--- src/rtl/mem_dumper.sv ---
// mem_dumper: memory-port initiator that either streams a contiguous address
// range out over a valid/ready handshake (dump) or writes a constant word
// across a range (fill). Ranges are inclusive and wrap modulo 2^AW.
//
// state   | meaning
// --------+--------------------------------------------------------------
// IDLE    | waiting for start; inputs latched on accepted start
// ISSUE   | read address presented to memory
// CAPTURE | read data returning on mem_in; captured at the closing edge
// HOLD    | word offered on out_*, waiting for out_ready
// FILL    | writing fill word to cur every cycle
// FIN     | one-cycle done pulse, then back to IDLE
module mem_dumper #(
    parameter int AW = 6,
    parameter int DW = 16
) (
    input  logic          clk,
    input  logic          rst_n,
    input  logic          start,
    input  logic          mode,
    input  logic [AW-1:0] base_addr,
    input  logic [AW-1:0] last_addr,
    input  logic [DW-1:0] fill_data,
    output logic          mem_we,
    output logic [AW-1:0] mem_addr,
    output logic [DW-1:0] mem_data,
    input  logic [DW-1:0] mem_in,
    output logic          out_valid,
    input  logic          out_ready,
    output logic [DW-1:0] out_data,
    output logic [AW-1:0] out_addr,
    output logic          busy,
    output logic          done
);

    typedef enum logic [2:0] {
        S_IDLE    = 3'd0,
        S_ISSUE   = 3'd1,
        S_CAPTURE = 3'd2,
        S_HOLD    = 3'd3,
        S_FILL    = 3'd4,
        S_FIN     = 3'd5
    } state_t;

    state_t        state, state_nxt;
    logic [AW-1:0] cur;
    logic [AW-1:0] last;
    logic [DW-1:0] fill;
    logic          at_last;

    assign at_last = (cur == last);

    // State register; reset aborts any operation immediately.
    always_ff @(posedge clk or negedge rst_n) begin
        if (!rst_n) state <= S_IDLE;
        else        state <= state_nxt;
    end

    // Next-state decode.
    always_comb begin
        state_nxt = state;
        case (state)
            S_IDLE:    if (start) state_nxt = mode ? S_FILL : S_ISSUE;
            S_ISSUE:   state_nxt = S_CAPTURE;
            S_CAPTURE: state_nxt = S_HOLD;
            S_HOLD:    if (out_ready) state_nxt = at_last ? S_FIN : S_ISSUE;
            S_FILL:    if (at_last) state_nxt = S_FIN;
            S_FIN:     state_nxt = S_IDLE;
            default:   state_nxt = S_IDLE;
        endcase
    end

    // Range/operand latches, address walker and the registered output word.
    always_ff @(posedge clk or negedge rst_n) begin
        if (!rst_n) begin
            cur       <= '0;
            last      <= '0;
            fill      <= '0;
            out_valid <= 1'b0;
            out_data  <= '0;
            out_addr  <= '0;
        end else begin
            case (state)
                S_IDLE: begin
                    if (start) begin
                        cur  <= base_addr;
                        last <= last_addr;
                        fill <= fill_data;
                    end
                end
                S_CAPTURE: begin
                    out_data  <= mem_in;
                    out_addr  <= cur;
                    out_valid <= 1'b1;
                end
                S_HOLD: begin
                    if (out_ready) begin
                        out_valid <= 1'b0;
                        if (!at_last) cur <= cur + AW'(1);
                    end
                end
                S_FILL: begin
                    if (!at_last) cur <= cur + AW'(1);
                end
                default: ;
            endcase
        end
    end

    // Memory port and status outputs, decoded from state so mem_we falls
    // as soon as reset forces IDLE.
    always_comb begin
        mem_we   = 1'b0;
        mem_addr = '0;
        mem_data = '0;
        busy     = (state != S_IDLE);
        done     = (state == S_FIN);
        case (state)
            S_ISSUE, S_CAPTURE: mem_addr = cur;
            S_FILL: begin
                mem_we   = 1'b1;
                mem_addr = cur;
                mem_data = fill;
            end
            default: ;
        endcase
    end

endmodule

--- config.mk ---
export PLATFORM = ihp-sg13g2
export DESIGN_NAME = mem_dumper
export DESIGN_NICKNAME = d
export VERILOG_FILES = /design/src/rtl/mem_dumper.sv
export SDC_FILE = /design/constraint.sdc
export NUM_CORES = 1
export LEC_CHECK = 0
export ABC_CLOCK_PERIOD_IN_PS = 1700
export BUFFER_PORTS_ARGS = -buffer_cell sg13g2_buf_2
export CORE_MARGIN = 24
export CORE_UTILIZATION = 54
export DETAILED_ROUTE_END_ITERATION = 12
export PLACE_DENSITY = 0.88
export SYNTH_ARGS = -nofsm -noshare
export SYNTH_HDL_FRONTEND = slang
export SYNTH_SLANG_ARGS = --single-unit
--- constraint.sdc ---
create_clock -name clk -period 1.7 [get_ports clk]
set_input_delay 0.085 -clock clk [delete_from_list [all_inputs] [get_ports clk]]
set_output_delay 0.085 -clock clk [all_outputs]
set_load 0.1 [all_outputs]
# After elaboration in Yosys (flattened, before gate mapping)
# Index checks and enable logic that the tools add are counted.
[word_totals] register_bits=54 in_bits=49 out_inout_bits=48 elab_cells=41
[classes] addsub=1 eq_ne=9 mux=15 reduce_logical=9
[op_table] op="2-to-1 mux 6 bit" count=4
[op_table] op="case mux 6 bit (3 select lines)" count=1
[op_table] op="2-to-1 mux 16 bit" count=1
[op_table] op="2-to-1 mux 3 bit" count=5
[op_table] op="case mux 3 bit (5 select lines)" count=1
[op_table] op="adder 6 x 1 -> 6 bit, second input constant" count=1
[op_table] op="equality test 3 x 2 -> 1 bit, second input constant" count=2
[op_table] op="equality test 3 bit, second input constant" count=2
[op_table] op="equality test 6 bit" count=1
[op_table] op="!= test 2 bit, second input constant" count=3
[op_table] op="AND reduction 3 bit" count=2
[op_table] op="nonzero test 3 bit" count=2
[op_table] op="AND reduction 2 bit" count=2
[op_table] op="equality test 3 x 1 -> 1 bit, second input constant" count=1
[op_table] op="logical NOT 3 bit" count=1
[op_table] op="OR reduction 3 bit" count=1
[op_table] op="2-to-1 mux 1 bit" count=2
[op_table] op="case mux 1 bit (2 select lines)" count=1
[op_table] op="nonzero test 2 bit" count=1

# Depth between registers and ports, before layout
# Gate-level depths: netlist of run 1.
[depth] depth_word=4 mapped_depth=7 ltp_nobuf=5

# Worst setup path after synthesis of run 1
# Ideal clock, no wire load.
[synth_path] kind="reg-to-output" from="register state[0]" to="output mem_data[10]" arrival_time_ns=1.257 required_time_ns=1.615 path_slack_ns=0.358 stages_incl_launch_ff=7 n_path_buf=2 cell_sequence="dfrbpq_1 buf_4 nor2_2 nand2_2 inv_1 buf_2 and2_1"
[synth_between] elab_chain_cells=2
[synth_lines] element="start: declaration" line="45" source="state_t state, state_nxt;"
[synth_lines] element="start signal: assignment" line="56" source="else state <= state_nxt;"
[synth_lines] element="equality test 3 bit" line="118" source="case (state)"
[synth_lines] element="2-to-1 mux 16 bit" line="118"
[synth_lines] element="end: declaration" line="26" source="output logic [DW-1:0] mem_data,"
# No other way between the ends.

# Worst setup path in the final report of run 1
[layout_path] from="register state[0]" to="output mem_data[4]"
# Same word-level chain as after synthesis.

==> results of run 1 <==
## metal layers
| metal | wire (um) | global-route usage | vias up |
|---|---|---|---|
| Metal5 | 0 | 0 | - |
| Metal4 | 276 | 0 | 0 |
| Metal3 | 3570 | 0.0886 | 54 |
| Metal2 | 5710 | 0.194 | 807 |
| Metal1 | - | - | 980 |
## final timing paths
check                                      endpoint  slack (ps)
max                                     mem_data[4]         210
min                              cur[3]$_DFFE_PN0P_          20
max reg2reg                      cur[3]$_DFFE_PN0P_         420
min reg2reg                out_data[14]$_DFFE_PN0P_         320
max in group asynchronous       fill[0]$_DFFE_PN0P_        1070
min in group asynchronous        cur[0]$_DFFE_PN0P_         100
## final cells by class
type                    count  area share
multi-input cells         133       0.308
flip-flops and latches     54       0.473
inverters                   6     0.00584
repair buffers            116       0.188
clock buffers               9      0.0234
clock inverters             2     0.00195
## cell usage in the layout (no fill, tap or decap), types with 2 or more instances in the layout
cell type | Yosys | final
nand2b_1 | 5 | 5
buf_2 | 6 | 96
dfrbpq_1 | 54 | 54
nand2_2 | 2 | 2
inv_1 | 6 | 8
nand2_1 | 4 | 4
a21oi_1 | 6 | 6
buf_1 | 1 | 18
o21ai_1 | 6 | 6
xor2_1 | 6 | 6
and2_1 | 23 | 23
nand3_1 | 2 | 2
nor2b_1 | 2 | 2
mux2_1 | 44 | 44
nand3b_1 | 2 | 2
a221oi_1 | 5 | 5
a21o_1 | 5 | 5
nor2_1 | 8 | 8
buf_4 | 1 | 9
buf_8 | 0 | 2
## kinds of logic (layout without fill, tap and decap cells)
| family | after synthesis | in the layout | share of synthesized area |
|---|---|---|---|
| buffers and inverters | 14 | 133 | 0.0243 |
| and+or+nand+nor | 58 | 58 | 0.122 |
| AOI/OAI and AO/OA | 23 | 23 | 0.0571 |
| muxes | 45 | 45 | 0.183 |
| xor gates and xnor gates | 7 | 7 | 0.0227 |
| DFF | 54 | 54 | 0.591 |
## per-stage QoR
| step | std cells | setup slack, ps | util | total power, mW |
|---|---|---|---|---|
| after floorplan | 201 | 358 | - | 4.95 |
| after global placement | 309 | 491 | 0.691 | 5.53 |
| after detailed placement | 309 | 459 | 0.691 | 5.58 |
| after CTS | 320 | 198 | 0.709 | 6.05 |
| after global routing | 320 | 89.2 | 0.709 | 6.27 |
| final | 320 | 205 | 0.709 | 6.00 |
## report_power, final
| group | switching [mW] | total, mW | internal [mW] |
|---|---|---|---|
| Clock | 0.255 | 0.454 | 0.199 |
| Combinational | 1.83 | 2.70 | 0.874 |
| Sequential | 0.274 | 2.84 | 2.57 |
## worst max-delay path: cells and delay by family (launching register included)
| kind | cells | cell delay (ps) |
|---|---|---|
| and+or+nand+nor | 3 | 420 |
| buffers and inverters | 3 | 520 |
| DFF | 1 | 250 |
## state kept, by name, indices dropped and copies added, names as in the netlist
| register | count |
|---|---|
| out_data | 16 |
| state | 3 |
| out_addr | 6 |
| out_valid | 1 |
| cur | 6 |
| last | 6 |
| fill | 16 |
==> run summary, run 1 <==
The run finished with clean final reports. The average footprint of a synthesized cell is 22.3 um^2. The count of synthesis-stage warnings from yosys is 1. The layout overhead on the synthesized area came out at 24.9%. The tree is rooted in a buf_4.

Summed over all layers, the global routing overflow is 0. The height of the die is between 100 and 150 um. No sink is reached through more buffers than the 2 on the longest clock path. STA classifies the critical path startpoint as a register. Detailed placement finished with a half-perimeter wire length of 8.06 mm. The slew at the pin with the worst max-slew slack came out at 311 ps. Sorting the synthesized cells by area gives the leading types as dfrbpq_1, mux2_1, and2_1. Setup repair after global routing left no endpoint under its margin.

The clock period could shrink to roughly 1500 ps. Buffers placed on the I/O ports in this run total between 90 and 100. The number of instances in the synthesized netlist came out at ~200.

The fmax is between 600 and 700 MHz. The aggregate negative setup slack is 0 ps. The post-synthesis cell area came out at 4480 um^2.

The start of the worst register-to-register path is cur[4]$_DFFE_PN0P_. The area after detailed placement is 5450 um^2. At the later pin of the worst-skew pair, clock insertion delay measures roughly 230 ps. The number of setup buffers added after CTS is 0. The maximum vdd ir drop came out at between 9 and 10 mV. The largest net degree at the start of global routing is 9. The flip-flop and latch count after synthesis came out at 54. The fraction of final layout cells with drive strength greater than 1 came out at 0.356. The number of global-route vias before repair came out at approximately 1,900. The highest net fanout along the worst path came out at 7. The arrival time reported for the critical path endpoint came out at between 1000 and 1500 ps. The worst path required time is about 1600 ps.

The number of top-level pins is between 90 and 100. Summing all multi-input logic gate instances after layout gives around 1700 um^2. The net count of the mapped netlist came out at 250. The path depth of the worst reg2reg path is 5. The routed wire length came out at ~9.6 mm. The critical path starts at state[0]$_DFFE_PN0P_.

The clock transition at the registers of the reported paths came out at around 50 ps. The die area came out at between 15,000 and 20,000 um^2. The finished layout cell area came out at 5590 um^2. The length of the first detailed-routing pass in iterations is 4. The effective utilization at floorplan came out at 0.568. The number of remaining DRC errors is 0. In this run the tightest slew margin relative to its limit is 0.876. The endpoint class of the critical path is an output port. The slowest stage of the critical path is the dfrbpq_1 cell. The initial antenna violation count is 0. Hold timing on the final database bottoms out at a slack of just over 20 ps. TritonCTS built the clock tree. The final clock period utilization by the worst path came out at 0.879. The proportion of synthesized chip area in sequential cells came out at 0.591. Summed over all cells, the static leakage comes to between 150 and 200 nW. For this run, the leading register cell type out of synthesis is dfrbpq_1.

The kind of path behind the tightest hold check is input port to register. 0 antenna diodes ended up in the layout. The final route contains between 1,500 and 2,000 vias.

The number of well-tap cells placed came out at 0. The cell depth of the worst hold path came out at 3. The number of H-tree branching levels came out at 3.

The number of nets with antenna violations after detailed routing came out at 0. The floorplan has 23 rows. The number of hold buffers added after cts is 0. The number of nets at the end of the flow came out at between 300 and 400. The cell taking the most area after synthesis is dfrbpq_1. The cell with the most instances after synthesis is dfrbpq_1. The final-report setup violation count is 0. The setup clock skew after layout is 3.06 ps. The number of hold violations in the final report is 0. The area share of the largest cell type after synthesis is 0.591. The number of max-slew violations in the final report is 0. The overall global routing resource usage came out at 0.0676. In this run the most critical hold path is launched from base_addr[3]. The width of the chip came out at about 140 um. The standard cell core area came out at slightly below 8000 um^2. In this run the power density over the cells is about 1100 nW/um^2. The first global-routing pass estimated 14.1 mm of wire. The number of violations reported at the end of detailed-routing iteration 0 came out at between 100 and 150. The peak per-stage delay on the critical path is around 250 ps. The number of gates resized after CTS came out at 0. The critical path is of the register to output port type. The routability congestion estimate from global placement is 0.550. Ranked by instance count, the synthesized netlist is headed by dfrbpq_1, mux2_1, and2_1, nor2_1.

In the routed layout, each cell is associated on average with a via count of 5.75. The clock drives 54 sinks. The wire length per cell is around 30 um.

The unique cell type count in the Yosys netlist came out at 32. Fill cells in the final layout number ~350. The number of maximum-capacitance violations came out at 0.

The critical path goes through nor2_2 > nand2_2 > inv_1 > buf_1 > and2_1 > buf_2. The number of buffers created by CTS came out at 9. The storage element area is approximately 2600 um^2. The number of max-fanout violations in the final report is 0.
(Power assumes the default switching activity.)
==> inputs of run 2 (changes only) <==
- BUFFER_PORTS_ARGS: -buffer_cell sg13g2_buf_2 -> -buffer_cell sg13g2_buf_4
- SLEW_MARGIN: default -> 25
==> run 2 against run 1 <==
Against the previous run: non-clock buffer count down 3; flip-flop and latch count unchanged; critical path type unchanged; cell count down 0.94%; critical path depth unchanged; sequential power about the same; total power up 2.8%; combinational power up 6%; wire length up 0.63%; via count down 1.2%; clock power up 2%; worst setup slack better by 32 ps; largest power group is now combinational cells.
==> run summary, run 2 (synthesis results as in run 1) <==
Buffers placed on the I/O ports in this run total 96. At the end of the flow the core is filled with cells to 0.768. The final clock period utilization by the worst path came out at 0.860. The number of maximum-capacitance violations came out at 0. The number of standard-cell rows in the floorplan is 23.

The library cells used most frequently in the layout, excluding fill and tap cells, are buf_4, dfrbpq_1, mux2_1. The cell sitting at the root of the clock tree is a buf_4. The worst setup path is of the register to output port kind. The die area is ~19,000 um^2.

The number of gates resized after CTS was 0. The flow ran to the end, and the final reports show no timing, DRC or antenna violations. The number of global-route vias before repair came to 1,934. The kind of path behind the tightest hold check is input port to register. The number of max-slew violations in the final report is 0. In this run the horizontal extent of the chip is roughly 140 um. Across the VDD grid, the largest voltage drop is 6.27 mV. The setup slack at placement is around 470 ps.

The number of antenna diodes in the final layout is 0. Clock tree synthesis found a total of 54 sinks. Power spread over the standard cell area amounts to around 1000 nW/um^2. The first-pass GRT wire length is 14.1 mm. The initial antenna violation count was 0. For this block, wires on Metal2 add up to 5.75 mm. The standard cell core area is 7890 um^2. The number of violations reported at the end of detailed-routing iteration 0 is approximately 130. The number of fill cells came out at roughly 310. The final-report setup violation count came out at 0. For this run, the post-layout net count is 366. The overall global routing resource usage came out at 0.0676. The routed wire length came out at approximately 9.6 mm. The final critical path time including I/O delays and setup came out at around 1500 ps. The number of nets with antenna violations after detailed routing is 0. The slew at the pin with the worst max-slew slack is 292 ps. The final route contains between 1,500 and 2,000 vias.

Detailed placement finished with a half-perimeter wire length of between 8 and 9 mm. The number of remaining DRC errors came out at 0. The effective utilization at floorplan came out at 0.568. The maximum clock path buffer count came out at 2. The worst path required time is around 1600 ps. The height of the die came out at roughly 140 um. The Metal3 wirelength from detailed routing came out at around 3.7 mm. The clock latency reported for the late side of the worst-skew pair came out at between 200 and 250 ps. The number of setup buffers added after CTS came out at 0.

The wire length on Metal4 is between 100 and 150 um. The congestion estimate from routability-driven global placement came to about 0.55. The fraction of final layout cells with drive strength greater than 1 came out at 0.353. After routing the design area is 6060 um^2.

The number of hold violations in the final report is 0. The fmax came out at 684 MHz. The number of hold buffers added after cts came out at 0. The first detailed-routing pass took 4 iterations. The wire length per cell is between 30 and 40 um. The largest registers in the layout are fill: 16 flops, out_data: 16 flops. The detailed-route vias per instance is about 5.7. The number of max-fanout violations in the final report is 0. The largest net degree at the start of global routing came out at 9.

During tapcell insertion the tool placed 0 well taps. The layout overhead on the synthesized area is 35.3%. Summing all placed instances gives a cell area of approximately 6000 um^2.

The setup slack after layout came out at around 240 ps. The number of top-level pins came out at 97. Setup repair after global routing left no endpoint under its margin. The highest net fanout along the worst path came out at 7. The kind of start point of the critical path is a register.

The total global routing overflow came out at 0. The clock transition at the registers of the reported paths came out at about 50 ps. STA classifies the critical path endpoint as an output port.

The arrival time reported for the critical path endpoint is 1380 ps. The library cell used most frequently in the layout, excluding fill and tap cells, is buf_4. The clock arrives with ~7.0 ps of skew. The aggregate negative setup slack came out at 0 ps. The worst relative slew slack came out at 0.884.

The number of buffers created by CTS came out at 9. TritonCTS built the clock tree. The leakage component of the power came out at approximately 170 nW. The number of H-tree branching levels came out at 3.
==> run 2: where the power goes <==
part	switching, mW	internal, mW	total [mW]
logic	1.82	1.03	2.86
registers	0.281	2.57	2.85
clock network	0.263	0.199	0.462
==> run 2: worst paths after layout <==
kind,startpoint,to,slack (ps),cells after the start
setup / recovery,state[0]$_DFFE_PN0P_,mem_data[15],240,6
min in group asynchronous,rst_n,state[2]$_DFFE_PN0P_,70,1
max in group asynchronous,rst_n,fill[11]$_DFFE_PN0P_,1090,3
hold / removal,base_addr[3],cur[3]$_DFFE_PN0P_,30,3
hold reg to reg,fill[9]$_DFFE_PN0P_,fill[9]$_DFFE_PN0P_,320,1
setup reg to reg,state[1]$_DFFE_PN0P_,out_data[8]$_DFFE_PN0P_,460,4
==> run 2: final cells by class <==
cell class                 instances  area [um^2]  share of cell area
clock buffer                       9          131              0.0216
clock inverter                     2         10.9             0.00180
inverter                           6         32.7             0.00539
multi-input combinational        133         1720               0.284
sequential                        54         2650               0.437
timing repair buffer             113         1520               0.250
==> run 2: layer usage <==
metal,track usage,vias up,part of all wire
Metal4,0,0,0.013
Metal2,0.190,815,0.60
Metal5,0,-,0
Metal3,0.0917,29,0.39
Metal1,-,974,-
==> run 2: critical path, stage by stage, from the launching register on <==
cell and delay, ps:
dfrbpq_1 250, nor2_2 170, nand2_2 150, inv_1 110, buf_1 160, and2_1 130, buf_4 170
==> run 2: metrics by stage <==
| step | hold slack (ps) | power [mW] | cells |
|---|---|---|---|
| 4_1_cts | 25.0 | 6.20 | 317 |
| 3_3_place_gp | 268 | 5.69 | 306 |
| 2_1_floorplan | 181 | 4.95 | 201 |
| 5_1_grt | 14.2 | 6.41 | 317 |
| 3_5_place_dp | 268 | 5.75 | 306 |
| 6_report | 33.1 | 6.17 | 317 |
==> inputs of run 3 (changes only) <==
- PLACE_DENSITY: 0.88 -> default
- PLACE_DENSITY_LB_ADDON: default -> 0.12
==> run 3 against run 2 <==
Against the previous run: clock power shrank 2%; critical path depth is the same; sequential power is essentially flat; largest cell class unchanged; first-iteration DRC count shrank 33%; clock skew shrank 3.3 ps; core utilization grew 0.28 points.
==> run summary, run 3 (synthesis results as in run 1) <==
The design draws roughly 6 mW. The length of the first detailed-routing pass in iterations came out at 4. The die is between 100 and 150 um tall.

Once the clock tree was built, the setup fixing pass inserted 0 buffers. The number of global-route vias before repair is between 2,000 and 2,500. In this design, the stage delay of the slowest critical-path cell is around 250 ps. The fmax came out at 688 MHz.

The number of placed instances with taps included is 309. The number of hold buffers added after cts is 0. Among all stages on the critical path, the largest delay is contributed by dfrbpq_1. The maximum clock path buffer count is 2. 0 antenna diodes ended up in the layout.

The number of buffers and inverters on the critical path is 3. The highest net fanout along the worst path came out at 8. The worst setup path is of the register to output port kind.

The worst setup slack for register-to-register paths came out at between 400 and 500 ps. The routability congestion estimate from global placement is 0.539. The number of clock sinks is 54. The total global routing overflow is 0. The kind of path behind the tightest hold check is input port to register. The final clock period utilization by the worst path came out at 0.855. After detailed routing, the average wire length per cell comes to 29.0 um. The finished layout cell area came out at around 6100 um^2. The width of the chip came out at 139 um.

The number of max-fanout violations in the final report came out at 0. The area growth from synthesis to layout is 35.8%. Dividing total power by cell area gives a power density of between 1000 and 1500 nW/um^2. The standard cell core area is 7890 um^2. The cell type group with the largest total delay on the critical path is simple AND/OR/NAND/NOR gates. The maximum vdd ir drop is roughly 9.4 mV. For this design the static power due to leakage is roughly 170 nW. The number of nets at the end of the flow is approximately 370. Hold is met by 23.1 ps. The routed design has a little over 9 mm of wire.

The die area came out at between 15,000 and 20,000 um^2. The number of vias after detailed routing came out at 1,789. The worst relative slew slack is 0.890.

Traced cell by cell, the critical path runs through nor2_2 > nand2_2 > inv_1 > buf_1 > and2_1 > buf_4. For the final database, setup skew stands at roughly 3.7 ps. The worst path required time came out at around 1600 ps.

The count of cells in the finished layout, fillers not included, comes to 320. The number of buffers inserted by port buffering is 96. The largest registers in the layout are fill: 16 flops, out_data: 16 flops. The initial antenna violation count is 0. TritonCTS built the clock tree. The clock reaches the later pin of the worst-skew pair after 230 ps. Counting the buffers created by CTS gives 9. The half-perimeter wire length after placement is about 7.8 mm. The number of top-level pins came out at 97. The number of hold violations in the final report came out at 0. The number of nets with antenna violations after detailed routing is 0. The number of maximum-capacitance violations came out at 0. STA classifies the critical path startpoint as a register.

The aggregate negative setup slack is 0 ps. The number of max-slew violations in the final report is 0. Of the cells placed in the final design, the portion with a size suffix greater than 1 is 0.350. The final-report setup violation count came out at 0.

The number of remaining DRC errors is 0. The arrival time reported for the critical path endpoint is 1370 ps. The slew at the pin with the worst max-slew slack is 276 ps. The final critical path time including I/O delays and setup came out at between 1000 and 1500 ps. The overall global routing resource usage came out at 0.0677.

The area after detailed placement came out at between 5000 and 6000 um^2. The number of violations reported at the end of detailed-routing iteration 0 came out at 84. The number of H-tree branching levels came out at 3. The largest net degree at the start of global routing came out at 9. The library cell used most frequently in the layout, excluding fill and tap cells, is buf_4. STA classifies the critical path endpoint as an output port. The number of standard-cell rows in the floorplan came out at 23. The detailed-route vias per instance is about 5.6. The number of gates resized after CTS came out at 0. The first-pass GRT wire length is ~14 mm. The clock transition at the registers of the reported paths is around 50 ps.

The root buffer cell chosen for the clock tree is buf_4. Setup repair after global routing left no endpoint under its margin. The effective utilization at floorplan came out at 0.568. After filler insertion, the fill cell instance count of the layout stands at 314. The top cell types in the final layout, fill and taps aside, are buf_4, dfrbpq_1, mux2_1. The flow ran to the end, and the final reports show no timing, DRC or antenna violations. The number of well-tap cells placed is 0.
[run 3: changes by cell type in the layout (fill, tap and decap cells not counted), sizes merged]
cell / change
buf: +3
[run 3: area by class of cell]
class	count	area [um^2]	share of cell area
multi-input combinational	133	1720	0.283
clock buffer	9	131	0.0215
inverter	6	32.7	0.00537
sequential	54	2650	0.435
clock inverter	2	10.9	0.00179
timing repair buffer	116	1540	0.253
[run 3: per-stage QoR]
stage / setup WS (ps) / utilization
2_1_floorplan: 358 / -
3_3_place_gp: 514 / 0.753
3_5_place_dp: 449 / 0.753
4_1_cts: 230 / 0.771
5_1_grt: 105 / 0.771
6_report: 246 / 0.771
[run 3: routing by layer]
layer,GRT usage,vias up,wire length (um)
Metal3,0.103,35,3940
Metal4,0,0,170
Metal2,0.177,774,5160
Metal5,0,-,0
Metal1,-,980,-
[run 3: path summary, 6_finish.rpt]
| kind | start | end | depth (start not counted) |
|---|---|---|---|
| min | base_addr[3] | cur[3]$_DFFE_PN0P_ | 3 |
| min reg2reg | fill[14]$_DFFE_PN0P_ | fill[14]$_DFFE_PN0P_ | 1 |
| max | state[0]$_DFFE_PN0P_ | mem_data[3] | 6 |
| min in group asynchronous | rst_n | fill[14]$_DFFE_PN0P_ | 1 |
| max in group asynchronous | rst_n | out_data[7]$_DFFE_PN0P_ | 3 |
| max reg2reg | state[1]$_DFFE_PN0P_ | out_data[11]$_DFFE_PN0P_ | 4 |
[run 3: power by group]
part / total, mW / internal, mW / switching (mW)
clock: 0.452 / 0.199 / 0.253
sequential: 2.85 / 2.57 / 0.287
combinational: 2.83 / 1.03 / 1.80
total: 6.14 / 3.80 / 2.34
[run 3: worst register-to-register path, stage delays in order (launching register included)]
cell and delay [ps]:
dfrbpq_1 250, nor2b_1 200, nor2b_2 250, buf_1 250, mux2_1 210
